===== src/rtl/riscv_fetch_pkg.sv =====
// riscv_fetch_pkg: shared constants and prefetch queue entry type for the fetch path.
package riscv_fetch_pkg;
    localparam int          INSTR_W    = 32;
    localparam logic [31:0] RESET_PC   = 32'h0040_0000;
    localparam int          FIFO_DEPTH = 4;

    typedef struct packed {
        logic [31:0]        pc;
        logic [INSTR_W-1:0] instr;
    } fetch_entry_t;
endpackage


===== src/rtl/fetch_fifo.sv =====
// fetch_fifo: prefetch queue with flush; storage is left unreset, only pointers and count reset.
module fetch_fifo
    import riscv_fetch_pkg::*;
#(
    parameter type entry_t = fetch_entry_t,
    parameter int  DEPTH   = FIFO_DEPTH
) (
    input  logic                       clk,
    input  logic                       rst_n,
    input  logic                       i_push,
    input  logic                       i_pop,
    input  logic                       i_flush,
    input  entry_t                     i_entry,
    output entry_t                     o_head,
    output logic [$clog2(DEPTH+1)-1:0] o_count
);
    localparam int PW = $clog2(DEPTH);
    localparam int CW = $clog2(DEPTH+1);

    entry_t        r_mem [DEPTH];
    logic [PW-1:0] r_wr_ptr;
    logic [PW-1:0] r_rd_ptr;
    logic [CW-1:0] r_count;

    assign o_head  = r_mem[r_rd_ptr];
    assign o_count = r_count;

    // DEPTH is a power of two, so pointer wrap is plain overflow
    always_ff @(posedge clk or negedge rst_n) begin
        if (!rst_n) begin
            r_wr_ptr <= '0;
            r_rd_ptr <= '0;
            r_count  <= '0;
        end else if (i_flush) begin
            r_wr_ptr <= '0;
            r_rd_ptr <= '0;
            r_count  <= '0;
        end else begin
            if (i_push) r_wr_ptr <= r_wr_ptr + PW'(1);
            if (i_pop)  r_rd_ptr <= r_rd_ptr + PW'(1);
            r_count <= r_count + CW'(i_push) - CW'(i_pop);
        end
    end

    always_ff @(posedge clk) begin
        if (i_push && !i_flush) r_mem[r_wr_ptr] <= i_entry;
    end
endmodule


===== src/rtl/instr_fetch_unit.sv =====
// instr_fetch_unit: sequential instruction fetch from a combinational ROM into a prefetch queue,
// with branch redirect flushing the queue.
module instr_fetch_unit #(
    parameter int          DATA_WIDTH = riscv_fetch_pkg::INSTR_W,
    parameter int          ADDR_WIDTH = 10,
    parameter logic [31:0] RESET_PC   = riscv_fetch_pkg::RESET_PC,
    parameter int          FIFO_DEPTH = riscv_fetch_pkg::FIFO_DEPTH
) (
    input  logic                  clk,
    input  logic                  rst_n,
    output logic [ADDR_WIDTH-1:0] rom_addr,
    input  logic [DATA_WIDTH-1:0] rom_rd,
    input  logic                  redirect_valid,
    input  logic [31:0]           redirect_pc,
    output logic                  out_valid,
    input  logic                  out_ready,
    output logic [DATA_WIDTH-1:0] out_instr,
    output logic [31:0]           out_pc,
    output logic [31:0]           out_pc_plus4
);
    localparam int CW = $clog2(FIFO_DEPTH+1);

    typedef struct packed {
        logic [31:0]           pc;
        logic [DATA_WIDTH-1:0] instr;
    } entry_t;

    logic [31:0]           r_fetch_pc;
    logic [ADDR_WIDTH+1:0] w_offset;
    logic [CW-1:0]         w_count;
    logic                  w_push;
    logic                  w_pop;
    entry_t                w_tail;
    entry_t                w_head;

    // low bits of the full subtraction equal the subtraction of the low bits
    assign w_offset     = r_fetch_pc[ADDR_WIDTH+1:0] - RESET_PC[ADDR_WIDTH+1:0];
    assign rom_addr     = ADDR_WIDTH'(w_offset >> 2);
    assign out_valid    = w_count != '0;
    assign w_pop        = out_valid && out_ready;
    assign w_push       = !redirect_valid && (w_count < CW'(FIFO_DEPTH) || w_pop);
    assign w_tail       = '{pc: r_fetch_pc, instr: rom_rd};
    assign out_instr    = out_valid ? w_head.instr : '0;
    assign out_pc       = out_valid ? w_head.pc : '0;
    assign out_pc_plus4 = out_valid ? w_head.pc + 32'd4 : '0;

    always_ff @(posedge clk or negedge rst_n) begin
        if (!rst_n)              r_fetch_pc <= RESET_PC;
        else if (redirect_valid) r_fetch_pc <= redirect_pc & ~32'd3;
        else if (w_push)         r_fetch_pc <= r_fetch_pc + 32'd4;
    end

    fetch_fifo #(
        .entry_t (entry_t),
        .DEPTH   (FIFO_DEPTH)
    ) u_fifo (
        .clk     (clk),
        .rst_n   (rst_n),
        .i_push  (w_push),
        .i_pop   (w_pop),
        .i_flush (redirect_valid),
        .i_entry (w_tail),
        .o_head  (w_head),
        .o_count (w_count)
    );
endmodule

===== config.mk =====
export PLATFORM = asap7
export DESIGN_NAME = instr_fetch_unit
export DESIGN_NICKNAME = d
export VERILOG_FILES = /design/src/rtl/riscv_fetch_pkg.sv /design/src/rtl/fetch_fifo.sv /design/src/rtl/instr_fetch_unit.sv
export SDC_FILE = /design/constraint.sdc
export NUM_CORES = 1
export LEC_CHECK = 0
export BUFFER_PORTS_ARGS = -buffer_cell BUFx2_ASAP7_75t_R
export CAP_MARGIN = 30
export CORE_ASPECT_RATIO = 0.5
export CORE_UTILIZATION = 35
export CORNER = BC
export CTS_CLUSTER_DIAMETER = 10
export CTS_CLUSTER_SIZE = 20
export DETAILED_ROUTE_END_ITERATION = 10
export RECOVER_POWER = 50
export SYNTH_ARGS = -nofsm -noshare
export SYNTH_HDL_FRONTEND = slang
export SYNTH_SLANG_ARGS = --single-unit

===== constraint.sdc =====
# times in ps, capacitances in fF
create_clock -name clk -period 645 [get_ports clk]
set_input_delay 129 -clock clk [delete_from_list [all_inputs] [get_ports clk]]
set_output_delay 129 -clock clk [all_outputs]
set_load 0.5 [all_outputs]

== Yosys cells after proc, flatten, opt, wreduce, memory -nomap -nowiden ==
Memories as Yosys holds them, arrays and structs flattened.
Index checks and enable logic that the tools add are counted.

* Memories kept: 1
* RAM bits: 256
* Bits in registers: 39

{| class="wikitable"
|+ Memory list
! memory !! words !! width !! read ports !! clocked after memory_dff !! wr ports !! line !! RTL
|-
| u_fifo.r_mem || 4 || 64 || 1 || 0 || 1 || fetch_fifo.sv:20 || <nowiki>entry_t r_mem [DEPTH];</nowiki>
|}

* Reduce and logical (&&, ||, !) cells: 8
* $lt $le $gt $ge: 1
* Multiplexer cells: 12
* Add/sub/neg operators: 6

{| class="wikitable"
|+ Operators by type and width
! operator !! number
|-
| two-way mux 32 bit || 5
|-
| adder 32 x 3 -> 32 bit, second input constant || 2
|-
| two-way mux 2 bit || 4
|-
| adder 2 x 1 -> 2 bit, second input constant || 2
|-
| nonzero test 2 bit || 2
|-
| adder 3 x 1 -> 3 bit || 1
|-
| logical AND 1 bit || 3
|-
| < comparator 3 bit, second input constant || 1
|-
| two-way mux 3 bit || 1
|-
| nonzero test 3 bit || 1
|-
| subtractor 3 x 1 -> 3 bit || 1
|-
| two-way mux 1 bit || 2
|-
| zero test 1 bit || 1
|-
| logical OR 1 bit || 1
|}

== Depth between registers and ports, before layout ==
Gate-level depths: netlist (run 1).

* Word-level depth: 7
* Depth in mapped cells: 10
* Mapped depth without buffers: 7

== Modules after synthesis ==
From an unflattened synthesis (run 1), not the netlist that was laid out.

* Cell total of the unflattened synthesis: 1978
* Area total of the unflattened synthesis: 240.555 um^2

{| class="wikitable"
|+ By module, submodules not included
! module !! instances !! area each (um^2) !! cells each
|-
| fetch_fifo || 1 || 192.383 || 1566
|-
| instr_fetch_unit || 1 || 48.172 || 412
|}

== Least setup slack after synthesis (run 1) ==
OpenSTA, ideal clock, no wires.

* Path kind: flip-flop to output port
* From: register u_fifo.r_rd_ptr[0]
* To: output out_pc_plus4[22]
* Path buffers: 3
* Arrival time: 244.3 ps
* Required time: 516.0 ps
* Path slack: 271.7 ps
* Cell stages (with the launch flop): 11
* Path through: DFFASRHQNx1 > BUFx6f > BUFx4f > NAND2x1 > OA211x2 > OA222x2 > AND3x4 > BUFx3 > AND3x1 > XOR2x2 > AND2x2

* Word-level cells in the longest chain between the ends: 3

{| class="wikitable"
|+ Ends and longest elaborated chain
! what !! line !! RTL
|-
| start, declared || fetch_fifo.sv:22 || <nowiki>logic [PW-1:0] r_rd_ptr;</nowiki>
|-
| start signal, assigned || fetch_fifo.sv:40 || <nowiki>if (i_pop) r_rd_ptr <= r_rd_ptr + PW'(1);</nowiki>
|-
| memory (4 x 64 bit) || n/a ||
|-
| adder 32 x 3 -> 32 bit || instr_fetch_unit.sv:45 || <nowiki>assign out_pc_plus4 = out_valid ? w_head.pc + 32'd4 : '0;</nowiki>
|-
| two-way mux 32 bit || instr_fetch_unit.sv:45 ||
|-
| end, declared || instr_fetch_unit.sv:19 || <nowiki>output logic [31:0] out_pc_plus4</nowiki>
|}

No other way between the ends.

== Final worst setup path (run 1) ==
* From: register u_fifo.r_rd_ptr[0]
* To: output out_pc_plus4[25]

Same word-level chain as after synthesis.

==> results.ini, run 1 <==
[global_routing]
grt_usage_pct = 7.35
grt_max_degree = 97
overflow = 0
grt_pass1_vias = 12800
grt_pass1_wl_mm = 6.79

[worst_setup_path]
path_cells = INVx2, OAI21x1, AO21x1, AND4x1, AND3x4, AND4x1, OA211x2, BUFx2
crit_path_start = u_fifo.r_rd_ptr[0]$_DFFE_PN0P_
arrival_ps = 442
crit_fanout = 26
rr_startpoint = u_fifo.o_count[2]$_DFF_PN0_
crit_family = simple AND/OR/NAND/NOR gates
ff2ff_setup_slack_ps = 261
worstSetupPathDepth = 8
slowest_delay_ps = 94
rr_worst_depth = 7
cp.required_ps = 516
end_kind = output port
worst-path-buf-inv = 2
timing.rr.end = u_fifo.o_count[2]$_DFF_PN0_
start_kind = register
cp-endpoint = out_pc_plus4[25]
crit_top_cell = AND4x1
slowest_stage = DFFASRHQNx1
critPathKind = register to output port

[route]
wl_per_cell_um = 2.33
drt_iter0_drc = 235
vias_per_cell = 7.27
wl_m2_mm = 1.98
drc = 0
via_count = 13900
m4_length_um = 201
wl_m3_mm = 2.08
firstDrtPassIters = 3
ant_nets = 0
wirelength_mm = 4.45

[pwr]
powerDensity_mw_per_mm2 = 14900
switchingPower_w = 0.00106
combPwrFrac_pct = 44.6
intPower_w = 0.00234
vdd_drop_max_mv = 3.82
clock_power_share_pct = 14.8
power_frac_seq_pct = 40.6
p_leak_nw = 140
p_sw_share_pct = 31.2

[timing]
tns_ps = 0
setup_viol = 0
setup_ws_ps = 73.7
layout_min_cycle_time_ps = 571
worst_pin_slew_ps = 388
slew_headroom_pct = -21.2
slew_violations = 102
final_hold_viol_count = 0
rsz0062_at_grt = false
timing.final.crit_share_pct = 88.6
fmax_mhz = 1750
holdWs_ps = 44.4
finClkSkew_ps = 7.04

[clock_tree]
cts_resized = 0
cts_tree = done
htreeDepth = 1
cts-root-buf = BUFx8
clk_pin_slew_ps = 14
clockBufferDepth = 3
postCtsHoldBufs = 0
cts_setup_buffers = 0
cts.sinks = 285
cts_buffers = 18
clock_latency_ps = 67

[synth]
ys_async_sr_fraction_pct = 13.0
syn_inst = 1646
ys_ff_latch = 285
ys_types = 39
synth_warnings = 1
syn_area_um2 = 212
synth_flop_cell = DFFHQNx1
seq_area_frac_synth_pct = 40.8
avgSynthCellArea_um2 = 0.129

[floorplan]
core_area_um2 = 600
start_util_pct = 35.3
die_h_um = 19.4
num_rows = 64
io_pins = 175
die_w_um = 36.8
dieArea_um2 = 713

[final_layout]
fin_nets = 1809
drive_above_1_share_pct = 40.2
postLayoutCoreUtil_pct = 37.9
ff_latch_area_um2 = 86.3
fill_cells = 2956
diodes = 0
fin_cells = 1908
syn_to_final_growth_pct = 7.40
multi_input_area_um2 = 108

[place]
io_buffer_count = 168
numPlacedInstances = 1881
hpwl_mm = 2.83
dp_worst_setup_slack_ps = 146
globalplace.congestion = 0.546

[status]
status = finished with violations
violations = max-capacitance violations, max-slew violations

[worst_hold_path]
worstHoldPathType = register to register
hold_depth = 2

[run]
cap_viol_max_count = 2

-- area by class of cell --
cell class,instances,share of cell area (%)
inverters,124,2.40
well taps,161,2.07
multi-input cells,1086,47.7
repair buffers,184,6.20
tie cells,41,0.789
flip-flops and latches,285,38.0
clock buffers,25,2.70
clock inverters,2,0.186
-- cell families after synthesis --
family | after synthesis | share of synthesized area (%)
adders and majority gates | 2 | 0.158
DFF | 285 | 40.8
xor gates and xnor gates | 31 | 2.36
AOI/OAI and AO/OA | 491 | 25.1
buffers and inverters | 273 | 7.96
and+or+nand+nor | 562 | 23.6
other | 2 | 0.0413
-- power by group through the flow --
| stage | clock network, W | logic [W] | registers, W |
|---|---|---|---|
| global route | 0.000529 | 0.00159 | 0.00140 |
| detailed placement | 0 | 0.00151 | 0.00140 |
| CTS | 0.000510 | 0.00152 | 0.00138 |
| finish | 0.000503 | 0.00151 | 0.00138 |
| global placement | 0 | 0.00150 | 0.00140 |
| floorplan | 0 | 0.00128 | 0.00137 |
-- layer usage --
layer  vias up  global-route usage [%]  share of wire (%)
M7           -                       0                  0
M6           0                       0                  0
M5           0                    1.87                4.4
M4         187                    1.15                4.5
M3         486                    14.8                 47
M2        7661                    17.8                 44
M1        5543                       -                  -
-- cells in the mapped netlist, types with 2 or more instances --
master	instances	area share (%)
AND3x1	31	1.3
AO21x1	174	7.2
AND3x4	2	0.19
OR5x1	3	0.17
NOR3x1	2	0.15
XOR2x2	16	1.2
INVx2	2	0.055
AND4x1	8	0.39
AND2x2	205	8.5
BUFx6f	3	0.21
OA22x2	2	0.14
OAI21x1	21	1.2
DFFHQNx1	248	34
XNOR2x2	14	1.1
OA222x2	3	0.25
OA211x2	103	5.7
BUFx3	13	0.54
NOR2x1	74	3.1
OR2x2	28	1.2
BUFx2	130	4.5
BUFx4f	3	0.17
AO211x2	16	1.8
AOI21x1	66	3.6
OA21x2	98	4.7
DFFASRHQNx1	37	6.6
INVx1	122	2.5
NAND2x1	177	7.3
AOI211x1	2	0.17
OR4x1	11	0.53
AOI22x1	4	0.28
OR3x1	20	0.83
-- stage by stage --
step / cell area [um^2] / power (W)
global placement: 220 / 0.00290
floorplan: 213 / 0.00265
global route: 227 / 0.00352
detailed placement: 222 / 0.00291
CTS: 228 / 0.00341
finish: 227 / 0.00340
-- worst reg2reg max path, stage by stage, from the launching register on --
cell,delay (ps)
DFFASRHQNx1,50
AND3x1,59
INVx1,129
BUFx3,56
AND3x1,22
FAx1,21
MAJx2,21
AND2x2,14
-- worst min-delay path by stage --
| stage | startpoint | to |
|---|---|---|
| 6_report | u_fifo.r_mem[0][38]$_DFFE_PP_ | u_fifo.r_mem[0][38]$_DFFE_PP_ |
| 5_1_grt | u_fifo.r_mem[1][54]$_DFFE_PP_ | u_fifo.r_mem[1][54]$_DFFE_PP_ |
| 4_1_cts | u_fifo.r_mem[1][42]$_DFFE_PP_ | u_fifo.r_mem[1][42]$_DFFE_PP_ |
| 3_5_place_dp | u_fifo.r_mem[1][42]$_DFFE_PP_ | u_fifo.r_mem[1][42]$_DFFE_PP_ |
| 3_3_place_gp | u_fifo.r_mem[1][42]$_DFFE_PP_ | u_fifo.r_mem[1][42]$_DFFE_PP_ |
| 2_1_floorplan | u_fifo.r_mem[1][42]$_DFFE_PP_ | u_fifo.r_mem[1][42]$_DFFE_PP_ |
-- cells in the final DEF, fill, tap and decap left out, types with 31 or more instances in the layout --
cell         instances
AOI21x1             66
TIEHIx1             37
AND2x2             205
NOR2x1              74
OA21x2              98
DFFASRHQNx1         37
BUFx2              178
OA211x2            103
AO21x1             174
DFFHQNx1           248
AND3x1              31
NAND2x1            177
INVx1              122
-- sequential cells by signal (all words and copies together), names as in the netlist --
| register | flops |
|---|---|
| u_fifo.r_mem | 248 |
| r_fetch_pc | 30 |
| u_fifo.o_count | 3 |
| u_fifo.r_rd_ptr | 2 |
| u_fifo.r_wr_ptr | 2 |
(Power assumes the default switching activity.)
==> run 2: changes to the inputs <==
--- a/config.mk
+++ b/config.mk
@@ -5,6 +5,7 @@
 export SDC_FILE = /design/constraint.sdc
 export NUM_CORES = 1
 export LEC_CHECK = 0
+export ABC_AREA = 1
 export BUFFER_PORTS_ARGS = -buffer_cell BUFx2_ASAP7_75t_R
 export CAP_MARGIN = 30
 export CORE_ASPECT_RATIO = 0.5
@@ -13,7 +14,7 @@
 export CTS_CLUSTER_DIAMETER = 10
 export CTS_CLUSTER_SIZE = 20
 export DETAILED_ROUTE_END_ITERATION = 10
-export RECOVER_POWER = 50
+export SLEW_MARGIN = 0
 export SYNTH_ARGS = -nofsm -noshare
 export SYNTH_HDL_FRONTEND = slang
 export SYNTH_SLANG_ARGS = --single-unit
==> run 2 against run 1 <==
Compared with the run above:
- the flow now finishes without violations
- critical path depth grew 4
- synthesized area grew 5.6%
- fmax grew 9.9%
- cell area grew 5.3%
- sequential power grew 6%
- sequential share of layout area shrank 1.9 points
- combinational power grew 34%
- non-clock buffer count grew 3
- synthesized cell count grew 4.2%
- die area grew 5.2%
- clock skew grew 0.68 ps
- total power grew 18%
==> results.ini, run 2 <==
[status]
status = finished clean

[global_routing]
grt_max_degree = 88
grt_pass1_vias = 13400
overflow = 0
grt_usage_pct = 7.48
grt_pass1_wl_mm = 7.22

[clock_tree]
cts_buffers = 18
clock_latency_ps = 68
htreeDepth = 1
cts_tree = done
clk_pin_slew_ps = 14
clockBufferDepth = 3
cts_setup_buffers = 0
cts-root-buf = BUFx8
postCtsHoldBufs = 0
cts_resized = 0
cts.sinks = 285

[timing]
slew_violations = 0
timing.final.crit_share_pct = 80.6
worst_pin_slew_ps = 182
tns_ps = 0
final_hold_viol_count = 0
layout_min_cycle_time_ps = 520
holdWs_ps = 44.5
fmax_mhz = 1920
finClkSkew_ps = 7.72
slew_headroom_pct = 43.0
rsz0062_at_grt = false
setup_viol = 0

[synth]
synth_flop_cell = DFFHQNx1
synth_compound_area_share_pct = 27.3
synthAdderAreaFrac_pct = 0.0913
syn_inst = 1715
yosysTopAreaCell = DFFHQNx1
synth_warnings = 1
syn_area_um2 = 224
yosysMostFrequentCell = DFFHQNx1
ys_async_sr_fraction_pct = 13.0
avgSynthCellArea_um2 = 0.130
ys_types = 42
synth-xor-area-share_pct = 0.795
seq_area_frac_synth_pct = 38.6
ys_ff_latch = 285
synth_comb_area_leader = compound AO/OA/AOI/OAI gates
synth_area_leaders = DFFHQNx1 (32%), NAND2x1 (9.2%), OA21x2 (9.2%)
synthTopCellsByCount = DFFHQNx1 (248), NAND2x1 (236), AO21x1 (232), NOR2x1 (221), OA21x2 (202)
synth_simple_gate_area_share_pct = 26.1
synth_top_area_share_pct = 32.3

[floorplan]
dieArea_um2 = 750
start_util_pct = 35.7
num_rows = 65
core_area_um2 = 626
die_w_um = 37.7
die_h_um = 19.9
io_pins = 175

[final_layout]
fin_nets = 1902
syn_to_final_growth_pct = 7.02
largest_register_ffs = 248
postLayoutCoreUtil_pct = 38.2
final_common_cell = DFFHQNx1
largest-register = u_fifo.r_mem
drive_above_1_share_pct = 30.3
fin_area_um2 = 239
fill_cells = 3102
final_cell_mix = DFFHQNx1 (248), NAND2x1 (234), AO21x1 (232), NOR2x1 (221), OA21x2 (202)
diodes = 0
fin_cells = 2003

[route]
drt_iter0_drc = 213
ant_nets = 0
m4_length_um = 186
wl_m3_mm = 2.27
wl_per_cell_um = 2.37
wl_m2_mm = 2.06
drc = 0
vias_per_cell = 7.34
wirelength_mm = 4.75
via_count = 14700
firstDrtPassIters = 4

[run]
cap_viol_max_count = 0

[worst_setup_path]
timing.rr.end = u_fifo.r_mem[2][17]$_DFFE_PP_
start_kind = register
crit_path_start = u_fifo.r_rd_ptr[0]$_DFFE_PN0P_
ff2ff_setup_slack_ps = 329
rr_worst_depth = 6
cp.required_ps = 516
arrival_ps = 391
crit_fanout = 68
rr_startpoint = u_fifo.o_count[2]$_DFF_PN0_
critPathKind = register to output port
end_kind = output port

[worst_hold_path]
hold_depth = 2
worstHoldPathType = register to register
hold_path_end = u_fifo.r_mem[1][18]$_DFFE_PP_
hp-start = u_fifo.r_mem[1][18]$_DFFE_PP_

[pwr]
vdd_drop_max_mv = 3.33
p_leak_nw = 139
powerDensity_mw_per_mm2 = 16800

[place]
io_buffer_count = 168
hpwl_mm = 3.13
post_dp_cell_area_um2 = 232
globalplace.congestion = 0.539
numPlacedInstances = 1976

## run 2: cell count changes after synthesis, sizes merged, moves of 51 or more
cell,change
OAI21,+54
AND2,-151
AO21,+58
INV,-51
OA211,-101
NOR2,+177
NAND2,+86
OA21,+104
## run 2: layer usage
layer / vias to the layer above / GRT usage [%] / share of wire [%]
M1: 5840 / - / -
M3: 480 / 15.3 / 48
M4: 186 / 1.05 / 3.9
M5: 2 / 1.98 / 4.8
M6: 0 / 0 / 0
M2: 8194 / 17.9 / 43
M7: - / 0 / 0
## run 2: critical path, cell delays in order (launching register included)
cell and delay (ps):
DFFASRHQNx1 55, BUFx6f 31, NAND2x1 36, NAND2x1 10, NAND2x1 21, NAND2x1 15
INVx2 12, NAND2x1 10, OR3x1 39, NOR2x1 15, NOR2x1 13, NOR2x2 8
BUFx2 13
## run 2: area by class of cell
class	count	area [um^2]	area share, %
tie cells	41	1.79	0.749
flip-flops and latches	285	86.3	36.1
clock buffers	26	6.58	2.75
multi-input cells	1227	122	50.9
inverters	73	3.43	1.43
repair buffers	187	14.3	5.98
well taps	163	4.75	1.99
clock inverters	1	0.321	0.134
## run 2: how the worst max path moves through the flow
stage,end,slack [ps],depth (start not counted)
after global placement,out_pc_plus4[29],200,12
final,out_pc_plus4[29],125,12
after detailed placement,out_pc_plus4[29],202,12
after CTS,out_pc_plus4[29],130,12
after floorplan,out_pc_plus4[16],285,13
after global routing,out_pc_plus4[29],117,12
## run 2: logic make-up after synthesis
group	after synthesis
adder cells (fa/ha/maj)	1
AND/OR/NAND/NOR	614
AO/OA/AOI/OAI	601
XOR/XNOR	11
buffers and inverters	201
flip-flops	285
other	2
## run 2: report_power, final
part,switching [W],internal (W),total (W),leakage (nW)
logic,0.00100,0.00103,0.00203,92.0
clock network,0.000240,0.000283,0.000523,6.53
registers,0.000243,0.00122,0.00146,40.7
total,0.00149,0.00253,0.00402,139
## run 2: through the flow
stage	total power [W]	worst slack (ps)
3_5_place_dp	0.00353	202
2_1_floorplan	0.00316	285
3_3_place_gp	0.00352	200
5_1_grt	0.00417	117
6_report	0.00402	125
4_1_cts	0.00404	130
==> run 3: changes to the inputs <==
==> constraint.sdc (replaced) <==
# times in ps, capacitances in fF
create_clock -name clk -period 425 [get_ports clk]
set_input_delay 85 -clock clk [delete_from_list [all_inputs] [get_ports clk]]
set_output_delay 85 -clock clk [all_outputs]
set_load 0.5 [all_outputs]
==> run 3 against run 2 <==
Compared with the run above:
- register-to-register slack got worse by 180 ps
- non-clock buffer count rose by 51
- wire length up 2.7%
- count of clock-buffer cells in the layout fell by 2
- utilization up 1.2 points
- flip-flop and latch count is the same
- critical path depth increased by 2
- via count rose by 1.8%
- final cell count is 2.6% higher
- setup slack got worse by 110 ps
- global-route usage is 0.076 points higher
==> results.ini, run 3 (same netlist as run 2, synthesis figures left out) <==
[clock_tree]
clockBufferDepth = 3
clk_pin_slew_ps = 19
htreeDepth = 1
postCtsHoldBufs = 0
cts_buffers = 18
cts-root-buf = BUFx8
clock_latency_ps = 68
cts.sinks = 285
cts_tree = done

[worst_hold_path]
worstHoldPathType = primary input to register

[final_layout]
largest_register_ffs = 248
diodes = 0
syn_to_final_growth_pct = 10.3
final_common_cell = DFFHQNx1
fin_nets = 1956
drive_above_1_share_pct = 32.9
final_cell_mix = DFFHQNx1 (248), AO21x1 (232), NAND2x1 (225), NOR2x1 (221), OA21x2 (202)
largest-register = u_fifo.r_mem
fin_cells = 2056

[pwr]
powerDensity_mw_per_mm2 = 25300
vdd_drop_max_mv = 7.47
total_power_w = 0.00623
p_leak_nw = 149

[place]
numPlacedInstances = 1986
hpwl_mm = 3.19
dp_worst_setup_slack_ps = 40.9
io_buffer_count = 168
globalplace.congestion = 0.543

[worst_setup_path]
critPathKind = register to output port
cp.required_ps = 340
crit_fanout = 12
arrival_ps = 328
start_kind = register
end_kind = output port

[route]
wirelength_mm = 4.87
firstDrtPassIters = 4
ant_nets = 0
wl_per_cell_um = 2.37
vias_per_cell = 7.28
via_count = 15000
drc = 0
drt_iter0_drc = 236

[floorplan]
io_pins = 175
die_w_um = 37.7
core_area_um2 = 626
start_util_pct = 35.7
die_h_um = 19.9
num_rows = 65
dieArea_um2 = 750

[run]
cap_viol_max_count = 0

[global_routing]
grt_usage_pct = 7.55
grt_max_degree = 68
overflow = 0
grt_pass1_vias = 13400
grt_pass1_wl_mm = 7.28

[timing]
slew_headroom_pct = 48.1
holdWs_ps = 26.4
slew_violations = 0
layout_min_cycle_time_ps = 413
setup_viol = 0
fmax_mhz = 2420
tns_ps = 0
setup_ws_ps = 12.0
worst_pin_slew_ps = 166
finClkSkew_ps = 7.51
final_hold_viol_count = 0
timing.final.crit_share_pct = 97.2

[status]
status = finished clean

==> run 3: routing by layer <==
layer  part of all wire [%]  global-route usage (%)  routed length, um
M2                       42                    18.1               2050
M3                       49                    15.5               2370
M4                      5.0                    1.06                243
M5                      4.3                    1.83                208
M6                        0                       0                  0
M7                        0                       0                  0
==> run 3: power breakdown <==
part,switching (W),total [W],internal (W)
Sequential,0.000369,0.00222,0.00185
Clock,0.000366,0.000760,0.000394
Combinational,0.00157,0.00325,0.00168
Total,0.00231,0.00623,0.00393
==> run 3: worst max-delay path, cell delays in order, from the launching register on <==
cell,delay (ps)
DFFASRHQNx1,46
BUFx3,25
INVx8,12
OAI21x1,14
NOR2x1,10
NOR2x1,11
INVx2,10
NOR2x2,15
BUFx6f,17
NAND3x2,12
NOR2x2,18
BUFx3,19
AO21x1,19
NOR2x2,8
BUFx2,13
==> run 3: what timing repair did <==
action                                  CTS  global route
setup buffers                             6            30
cloned                                    2             6
pin swaps                                 3            26
endpoints found under the setup margin   20            21
resized for setup                         3            23
==> run 3: metrics by stage <==
stage	area [um^2]	utilization, %
after floorplan	225	-
after global placement	234	37.4
after detailed placement	234	37.4
after CTS	242	38.6
after global routing	247	39.4
final	247	39.4
==> run 3: cell type report <==
cell class	count	area [um^2]
multi-input cells	1227	122
inverters	73	3.48
clock inverters	2	0.394
clock buffers	24	6.02
well taps	163	4.75
fillers	3149	380
repair inverters	3	0.277
flip-flops and latches	285	86.3
tie cells	41	1.79
repair buffers	238	21.2
==> run 3: path summary, 6_finish.rpt <==
path	start	endpoint	slack [ps]	cells after the start
setup / recovery	u_fifo.r_rd_ptr[1]$_DFFE_PN0P_	out_pc_plus4[30]	12	14
hold / removal	redirect_pc[8]	r_fetch_pc[8]$_DFFE_PN0P_	26	2
setup reg to reg	u_fifo.o_count[2]$_DFF_PN0_	r_fetch_pc[20]$_DFFE_PN0P_	149	9
hold reg to reg	u_fifo.r_mem[0][24]$_DFFE_PP_	u_fifo.r_mem[0][24]$_DFFE_PP_	44	2
max in group asynchronous	rst_n	r_fetch_pc[22]$_DFFE_PN1P_	322	1
min in group asynchronous	rst_n	r_fetch_pc[8]$_DFFE_PN0P_	34	1
